### config.mk
export PLATFORM = ihp-sg13g2
export DESIGN_NAME = ruta_datos_mult
export DESIGN_NICKNAME = d
export VERILOG_FILES = /design/src/rtl/ruta_datos_mult.sv
export SDC_FILE = /design/constraint.sdc
export NUM_CORES = 1
export LEC_CHECK = 0
export BUFFER_PORTS_ARGS = -buffer_cell sg13g2_buf_2
export CORE_UTILIZATION = 55
export DETAILED_ROUTE_END_ITERATION = 10
export PLACE_DENSITY = 0.79
export SYNTH_ARGS = -nofsm -noshare
export SYNTH_HDL_FRONTEND = slang
export SYNTH_SLANG_ARGS = --single-unit
### constraint.sdc
create_clock -name clk -period 2.3 [get_ports clk]
set_clock_uncertainty 0.1 [all_clocks]
set_input_delay 0.46 -clock clk [delete_from_list [all_inputs] [get_ports clk]]
set_output_delay 0.46 -clock clk [all_outputs]
set_load 0.02 [all_outputs]
### src/rtl/ruta_datos_mult.sv
// Datapath for a shift-and-add multiplier. The external control unit sequences it
// through the CargaQ, DesplazaQ, ResetA, CargaA and Fin strobes.
module ruta_datos_mult #(
    parameter int unsigned N = 3
) (
    input  logic             clk,
    input  logic             rst_n,
    input  logic [N-1:0]     Multiplicando,
    input  logic [N-1:0]     Multiplicador,
    input  logic             CargaQ,
    input  logic             DesplazaQ,
    input  logic             ResetA,
    input  logic             CargaA,
    input  logic             Fin,
    output logic             q0,
    output logic [2*N-1:0]   Producto,
    output logic             Valido,
    output logic             Ocupado
);

    localparam int unsigned W = 2 * N;

    logic [N-1:0] q;
    logic [W-1:0] m;
    logic [W-1:0] a;
    logic         fin_d;
    logic         capture_c;

    // The control unit decides CargaA from the current Q[0], so no register delay here.
    assign q0        = q[0];
    assign capture_c = Fin & ~fin_d;

    // Multiplier register Q and multiplicand register M; a load wins over a shift.
    always_ff @(posedge clk) begin
        if (!rst_n) begin
            q <= '0;
            m <= '0;
        end else if (CargaQ) begin
            q <= Multiplicador;
            m <= W'(Multiplicando);
        end else if (DesplazaQ) begin
            q <= q >> 1;
            m <= m << 1;
        end
    end

    // Accumulator; the sum uses the pre-shift M when a shift happens on the same edge.
    always_ff @(posedge clk) begin
        if (!rst_n) begin
            a <= '0;
        end else if (ResetA) begin
            a <= '0;
        end else if (CargaA) begin
            a <= a + m;
        end
    end

    // Result capture on the rising edge of Fin, with a one-cycle Valido pulse.
    always_ff @(posedge clk) begin
        if (!rst_n) begin
            fin_d    <= 1'b0;
            Producto <= '0;
            Valido   <= 1'b0;
            Ocupado  <= 1'b0;
        end else begin
            fin_d  <= Fin;
            Valido <= capture_c;
            if (capture_c) begin
                Producto <= a;
            end
            if (CargaQ) begin
                Ocupado <= 1'b1;
            end else if (capture_c) begin
                Ocupado <= 1'b0;
            end
        end
    end

endmodule
==> results.json, run 1 <==
{
  "outcome": "finished clean",
  "drcViolationCount": 0,
  "diodes": 0,
  "area_delta_synth_final_pct": 16.5,
  "p_seq_share_pct": 75.7,
  "fanout_violations": 0,
  "h-tree-depth": 2,
  "synth_top_area_share_pct": 48.5,
  "setup.worst_path.class": "reg2reg",
  "die_area_mm2": 0.0103,
  "layout_commonest_cell": "buf_2",
  "critPathMaxFanout": 6,
  "crit_buf_inv": 0,
  "avgSynthCellArea_um2": 16.1,
  "drv_slew": 0,
  "track_usage_pct": 5.98,
  "path_cells": "a22oi_1 -> or4_1 -> and4_1 -> nor4_2 -> mux2_1",
  "placed_area_mm2": 0.00278,
  "yosys-top-cells-area": "dfrbpq_1 (49%), mux2_1 (6.7%), and2_1 (5.6%), a21oi_1 (4.9%), nand2_1 (4.8%)",
  "rsz0062_at_grt": "false",
  "p_int_uw": 638,
  "yosysWarnings": 1,
  "ant_nets": 0,
  "routabilityCongestion": 0.497,
  "final_cell_mix": "buf_2 (26), dfrbpq_1 (24), tiehi (24), nand2_1 (16), and2_1 (15)",
  "io_buffers": 21,
  "wirelength_um": 3930,
  "setup_slack_ps": 994,
  "antenna_found_initial": 0,
  "setup_violations": 0,
  "overflow": 0,
  "dp_hpwl_um": 3040,
  "period_needed_ps": 1310,
  "rrSetupSlack_ps": 990,
  "power_frac_comb_pct": 7.1,
  "endpoint_kind": "flip-flop",
  "clk_pin_slew_worst_paths_ps": 70,
  "postCtsSetupRepairBufs": 0,
  "grt_pass1_vias": 1162,
  "wl_metal4_um": 194,
  "dp_slack_ps": 867,
  "cp.required_ps": 2300,
  "yosysTopAreaCell": "dfrbpq_1",
  "netSwitchingFraction_pct": 16.1,
  "ctsHoldBuffers": 0,
  "grt_first_pass_wirelength_um": 7010,
  "finalHoldViolCount": 0,
  "synth_cell_types": 28,
  "worst_slew_pin_slew_ps": 363,
  "tritoncts": "built",
  "p_switching_uw": 122,
  "viasPerCell": 5.56,
  "post-route-util_pct": 66.9,
  "fin_area_mm2": 0.00283,
  "start_kind": "flip-flop",
  "clk_latency_ps": 210,
  "grt_max_degree": 9,
  "num_rows": 17,
  "io_pins": 22,
  "power.density_mw_per_mm2": 269,
  "p_clk_share_pct": 17.2,
  "maxCapViolCount": 0,
  "die_w_um": 101,
  "peakVddDrop_uv": 1370,
  "start_util_pct": 57.4,
  "die_h_um": 101,
  "nets": 215,
  "root_buffer": "buf_2",
  "cts_resized": 0,
  "critPathSlowestCell": "or4_1",
  "cts.sinks": 24,
  "layout-drive-gt1-share_pct": 14.5,
  "coreArea_mm2": 0.00423,
  "tap_cells": 0,
  "synth-seq-area-share_pct": 48.5,
  "cts_made_buffers": 5,
  "num_vias": 1112,
  "p_leak_nw": 97.8,
  "finalPower_uw": 760,
  "cp_top_family": "simple AND/OR/NAND/NOR gates",
  "synth_area_mm2": 0.00242,
  "holdCritPathClass": "reg2reg",
  "initialDrtViolationCount": 101,
  "wl_metal2_um": 2230,
  "clock.fmax_mhz": 765,
  "maxSlewHeadroom_pct": 85.5,
  "dr.pass1.iters": 4,
  "cp_slowest_stage_delay_ps": 250,
  "synth_seq_cells": 24,
  "crit_arrival_ps": 1300,
  "timing.final.crit_share_pct": 56.8,
  "wire_per_inst_um": 19.7,
  "clockBufferDepth": 2,
  "wl_metal3_um": 1510,
  "postSynthCellCount": 151,
  "tns_ps": 0
}
## logic make-up after synthesis
kind of cell           Yosys count  synth area share, %
AO/OA/AOI/OAI                   27                 10.9
AND/OR/NAND/NOR                 76                 28.4
other                            1                0.299
flip-flops                      24                 48.5
XOR/XNOR                         4                 2.40
multiplexers                     9                 6.74
buffers and inverters           10                 2.77
## flip-flops by register name, summed over array words and instances (netlist names)
name      cells
Ocupado       1
fin_d         1
Valido        1
a             6
Producto      6
m             6
q             3
## per-stage QoR
| stage | cells | hold WS, ps |
|---|---|---|
| 4_1_cts | 200 | 160 |
| 3_5_place_dp | 195 | 142 |
| 5_1_grt | 200 | 177 |
| 3_3_place_gp | 195 | 137 |
| 2_1_floorplan | 174 | 127 |
| 6_report | 200 | 156 |
## cell usage after synthesis
cell	count
tiehi	1
and2_1	15
nor4_1	1
a22oi_1	2
or2_1	2
xor2_1	2
nor3_1	2
nand2b_1	7
a21oi_1	13
buf_1	5
buf_2	1
and4_1	2
a21o_1	1
xnor2_1	2
dfrbpq_1	24
or4_1	1
or3_2	2
o21ai_1	9
nand2_1	16
nor2b_1	12
mux2_1	9
a221oi_1	2
nor2_1	10
inv_1	4
nor4_2	1
nand4_1	1
nand3_1	3
and3_1	1
## area by class of cell
class                      instances  area [um^2]
tie                               24          174
inverter                           4         21.8
clock buffer                       5         45.4
multi-input combinational        116         1170
timing repair buffer              27          234
sequential                        24         1180
fill                             220         1400
## path summary, 6_finish.rpt
| path | endpoint | startpoint | depth (start not counted) |
|---|---|---|---|
| worst max register to register | a[5] | m[1] | 5 |
| worst max-delay path | a[5] | m[1] | 5 |
| worst min register to register | Valido | fin_d | 1 |
| worst min-delay path | Valido | fin_d | 1 |
## power groups by stage
stage / clock, mW / sequential [mW] / combinational, mW
6_report: 0.131 / 0.575 / 0.0543
3_5_place_dp: 0 / 0.586 / 0.0536
5_1_grt: 0.156 / 0.573 / 0.0616
3_3_place_gp: 0 / 0.586 / 0.0515
4_1_cts: 0.137 / 0.574 / 0.0538
2_1_floorplan: 0 / 0.587 / 0.0350
## metal layers
| metal | GRT usage (%) | vias to the layer above | part of all wire [%] |
|---|---|---|---|
| Metal4 | 0.423 | 0 | 4.9 |
| Metal5 | 0 | - | 0 |
| Metal3 | 7.85 | 38 | 38 |
| Metal1 | - | 604 | - |
| Metal2 | 17.0 | 470 | 57 |
(Power assumes the default switching activity.)
==> inputs of run 2 (changes only) <==
Clock period 2.3 ns to 1.35 ns, I/O delays scaled along.
==> run 2 against run 1 <==
Against the previous run:
- cell area is 0.84% higher
- global-route usage down 0.26 points
- setup slack got worse by 920 ps
- utilization up 0.56 points
- critical path type unchanged
- largest cell class unchanged
- highest routed layer unchanged
==> results.json, run 2 (same netlist as run 1, synthesis figures left out) <==
{
  "outcome": "finished clean",
  "rsz0062_at_grt": "false",
  "die_w_um": 101,
  "dr.pass1.iters": 4,
  "power_frac_comb_pct": 7.2,
  "area_delta_synth_final_pct": 17.5,
  "overflow": 0,
  "layout_commonest_cell": "buf_2",
  "dp_cells": 197,
  "wirelength_um": 3890,
  "p_seq_share_pct": 75.4,
  "wl_metal4_um": 136,
  "h-tree-depth": 2,
  "period_needed_ps": 1270,
  "fanout_violations": 0,
  "regArea_mm2": 0.00118,
  "reg2reg_from": "a[0]",
  "ctsHoldBuffers": 0,
  "endpoint_kind": "flip-flop",
  "initialDrtViolationCount": 111,
  "p_switching_uw": 210,
  "p_int_mw": 1.09,
  "diodes": 0,
  "critPathMaxFanout": 6,
  "viasPerCell": 5.36,
  "dp_hpwl_um": 3090,
  "placed_area_mm2": 0.00279,
  "holdCritPathClass": "in2reg",
  "worstSetupStartpoint": "a[0]",
  "clk_pin_slew_worst_paths_ps": 70,
  "setup.worst_path.class": "reg2reg",
  "tap_cells": 0,
  "cts_made_buffers": 5,
  "die_h_um": 101,
  "io_pins": 22,
  "grt_max_degree": 9,
  "grt_pass1_vias": 1135,
  "grt_first_pass_wirelength_um": 6620,
  "power.density_mw_per_mm2": 456,
  "p_clk_share_pct": 17.3,
  "finalPower_mw": 1.30,
  "hold_path.startpoint": "Fin",
  "finalHoldViolCount": 0,
  "routabilityCongestion": 0.498,
  "die_area_mm2": 0.0103,
  "final_cell_mix": "buf_2 (26), tiehi (24), dfrbpq_1 (23), nand2_1 (16), and2_1 (15)",
  "drcViolationCount": 0,
  "cp.required_ps": 1350,
  "wl_metal2_um": 2310,
  "io_buffers": 21,
  "stdcell_count": 203,
  "worst_slew_pin_slew_ps": 233,
  "drv_slew": 0,
  "reg_top3": "Producto x6, a x6, m x6",
  "clockBufferDepth": 2,
  "cts.sinks": 24,
  "n_fill_cell": 215,
  "netSwitchingFraction_pct": 16.2,
  "ant_nets": 0,
  "post-route-util_pct": 67.4,
  "track_usage_pct": 5.72,
  "wire_per_inst_um": 19.2,
  "start_util_pct": 57.4,
  "crit_arrival_ps": 1280,
  "maxCapViolCount": 0,
  "fin_area_mm2": 0.00285,
  "wl_metal3_um": 1440,
  "start_kind": "flip-flop",
  "setup_violations": 0,
  "maxSlewHeadroom_pct": 90.7,
  "multi_input_area_mm2": 0.00117,
  "layout-drive-gt1-share_pct": 14.8,
  "tritoncts": "built",
  "p_leak_nw": 97.4,
  "root_buffer": "buf_2",
  "num_rows": 17,
  "peakVddDrop_uv": 3620,
  "clock.fmax_mhz": 785,
  "tns_ps": 0,
  "clk_latency_ps": 200,
  "nets": 218,
  "num_vias": 1089,
  "coreArea_mm2": 0.00423,
  "antenna_found_initial": 0,
  "timing.final.crit_share_pct": 94.4
}
-- run 2: cell types whose count changed in the layout (fill, tap and decap cells not counted) --
| cell | delta |
|---|---|
| buf_1 | +3 |
| dfrbpq_1 | -1 |
| dfrbpq_2 | +1 |
-- run 2: cell type report --
type | instances | share of cell area, %
sequential | 24 | 41.3
multi-input combinational | 116 | 41.2
timing repair buffer | 30 | 8.98
tie | 24 | 6.11
clock buffer | 5 | 1.59
inverter | 4 | 0.764
-- run 2: path summary, 6_finish.rpt --
check	slack, ps	cells after the start	endpoint
max	80	5	a[5]
min	130	2	fin_d
max reg2reg	80	5	a[5]
min reg2reg	160	1	Valido
-- run 2: power groups by stage --
stage | clock [mW] | sequential, mW | combinational, mW
floorplan | 0 | 1.00 | 0.0597
detailed placement | 0 | 0.998 | 0.0926
CTS | 0.233 | 0.978 | 0.0928
global route | 0.259 | 0.977 | 0.106
finish | 0.225 | 0.979 | 0.0940
global placement | 0 | 0.998 | 0.0896
-- run 2: what timing repair did --
item,CTS,global route
gates resized for setup,0,1
setup buffers,0,1
setup endpoints to repair,0,2
-- run 2: stage by stage --
| step | setup slack [ps] | hold slack [ps] |
|---|---|---|
| 6_report | 75.4 | 132 |
| 5_1_grt | 16.1 | 114 |
| 4_1_cts | 70.5 | 128 |
| 3_5_place_dp | 82.0 | 148 |
| 3_3_place_gp | 115 | 136 |
| 2_1_floorplan | 165 | 127 |
-- run 2: worst max-delay path: stages (launching register included) --
cell,delay [ps]
dfrbpq_1,230
a22oi_1,180
or4_1,230
and4_1,110
nor4_2,150
mux2_1,180
-- run 2: metal layers --
layer   share of wire, %  track usage [%]  vias to the layer above
Metal3                37             7.64                       24
Metal2                59             16.5                      452
Metal4               3.5                0                        0
Metal1                 -                -                      613
Metal5                 0                0                        -
==> inputs of run 3 (changes only) <==
Settings changed: CORE_MARGIN set to 20.
==> run 3 against run 2 <==
Against the previous run:
- cell area is 0.19% lower
- die area is 10% higher
- total power decreased by 0.50%
- non-clock buffer count is 1 lower
- clock power fell by 4%
- combinational power is 0.6% higher
- flip-flop and latch count unchanged
- first-iteration DRC count decreased by 2.7%
- critical path depth unchanged
- critical endpoint unchanged
==> results.json, run 3 (same netlist as run 1, synthesis figures left out) <==
{
  "clk_pin_slew_worst_paths_ps": 70,
  "overflow": 0,
  "num_rows": 16,
  "rrSetupSlack_ps": 60,
  "maxSlewHeadroom_pct": 90.5,
  "io_pins": 22,
  "dr.pass1.iters": 4,
  "clock.fmax_mhz": 775,
  "initialDrtViolationCount": 108,
  "setup_slack_ps": 59.4,
  "worst_slew_pin_slew_ps": 239,
  "cts_made_buffers": 5,
  "p_leak_nw": 83.1,
  "setup_violations": 0,
  "drcViolationCount": 0,
  "num_vias": 1130,
  "holdCritPathClass": "in2reg",
  "netSwitchingFraction_pct": 15.7,
  "clockBufferDepth": 2,
  "timing.final.crit_share_pct": 95.6,
  "reg2reg_to": "a[5]",
  "root_buffer": "buf_2",
  "rsz0062_at_grt": "false",
  "clk_latency_ps": 190,
  "finalPower_mw": 1.29,
  "layout_commonest_cell": "buf_2",
  "p_seq_share_pct": 75.9,
  "p_switching_uw": 203,
  "critPathMaxFanout": 6,
  "grt_pass1_vias": 1137,
  "critPathSlowestCell": "dfrbpq_1",
  "diodes": 0,
  "reg_top3": "Producto x6, a x6, m x6",
  "peakVddDrop_uv": 3970,
  "hold_depth": 2,
  "grt_first_pass_wirelength_um": 6830,
  "p_clk_share_pct": 16.7,
  "multi_input_area_mm2": 0.00117,
  "routabilityCongestion": 0.492,
  "ant_nets": 0,
  "die_h_um": 106,
  "io_buffers": 21,
  "p_int_mw": 1.09,
  "cp.required_ps": 1330,
  "tns_ps": 0,
  "hold_path.startpoint": "Fin",
  "tritoncts": "built",
  "min_to": "fin_d",
  "final_cell_mix": "buf_2 (27), tiehi (24), dfrbpq_1 (23), nand2_1 (16), and2_1 (15)",
  "endpoint_kind": "flip-flop",
  "coreArea_mm2": 0.00398,
  "maxCapViolCount": 0,
  "cp_slowest_stage_delay_ps": 230,
  "cts.sinks": 24,
  "dp_hpwl_um": 3240,
  "finalHoldViolCount": 0,
  "layout-drive-gt1-share_pct": 15.3,
  "start_kind": "flip-flop",
  "h-tree-depth": 2,
  "viasPerCell": 5.59,
  "reg2reg_from": "a[0]",
  "die_w_um": 106,
  "n_fill_cell": 194,
  "antenna_found_initial": 0,
  "start_util_pct": 60.9,
  "ctsHoldBuffers": 0,
  "rr_worst_depth": 5,
  "fanout_violations": 0,
  "track_usage_pct": 5.63,
  "dp_slack_ps": 74.1,
  "period_needed_ps": 1290,
  "path_cells": "a22oi_1 -> or4_1 -> and4_1 -> nor4_2 -> mux2_1",
  "die_area_mm2": 0.0113,
  "power_frac_comb_pct": 7.3,
  "crit_arrival_ps": 1280,
  "regArea_mm2": 0.00118,
  "drv_slew": 0,
  "wire_per_inst_um": 20.0,
  "setup.worst_path.class": "reg2reg",
  "outcome": "finished clean",
  "area_delta_synth_final_pct": 17.3,
  "tap_cells": 0,
  "postCtsSetupRepairBufs": 0,
  "power.density_mw_per_mm2": 454,
  "wirelength_um": 4040,
  "grt_max_degree": 9,
  "nets": 217
}
[run 3: changes by cell type in the layout (fill, tap and decap cells not counted)]
cell	change
buf_1	-2
buf_2	+1
[run 3: final cells by class]
cell class | count | area share [%]
clock buffer | 5 | 1.60
inverter | 4 | 0.766
multi-input combinational | 116 | 41.3
sequential | 24 | 41.4
tie | 24 | 6.13
timing repair buffer | 29 | 8.81
[run 3: worst max path at each step]
| stage | start | end | slack [ps] | cells past startpoint |
|---|---|---|---|---|
| 3_5_place_dp | m[1] | a[5] | 70 | 5 |
| 2_1_floorplan | m[0] | a[5] | 170 | 5 |
| 4_1_cts | m[0] | a[5] | 60 | 5 |
| 6_report | a[0] | a[5] | 60 | 5 |
| 3_3_place_gp | m[0] | a[5] | 110 | 5 |
| 5_1_grt | m[0] | a[5] | 0.5 | 5 |
[run 3: repair_timing]
action / in CTS / in global routing
setup endpoints to repair: 0 / 1
endpoints found under the hold margin: 0 / 0
gates resized for setup: 0 / 1
[run 3: layer usage]
layer / GRT usage [%] / vias up / wire length (um)
Metal1: - / 613 / -
Metal2: 16.0 / 487 / 2340
Metal3: 7.60 / 30 / 1550
Metal4: 0 / 0 / 144
Metal5: 0 / - / 0
[run 3: worst max-delay path, delay by kind of cell, from the launching register on]
| kind | cells | cell delay (ps) |
|---|---|---|
| compound gates | 1 | 180 |
| flops | 1 | 230 |
| mux | 1 | 180 |
| simple gates | 3 | 490 |
[run 3: through the flow]
step	std cells	hold WS (ps)	cell area [um^2]	utilization [%]
global placement	197	134	2800	70.3
global route	202	108	2840	71.5
finish	202	135	2840	71.5
floorplan	174	127	2590	-
CTS	202	133	2840	71.4
detailed placement	197	139	2800	70.3
[run 3: power groups by stage]
stage	logic (mW)	clock network (mW)	registers (mW)
detailed placement	0.0936	0	0.999
finish	0.0946	0.216	0.980
global route	0.107	0.251	0.979
global placement	0.0902	0	0.998
floorplan	0.0597	0	1.00
CTS	0.0939	0.222	0.980
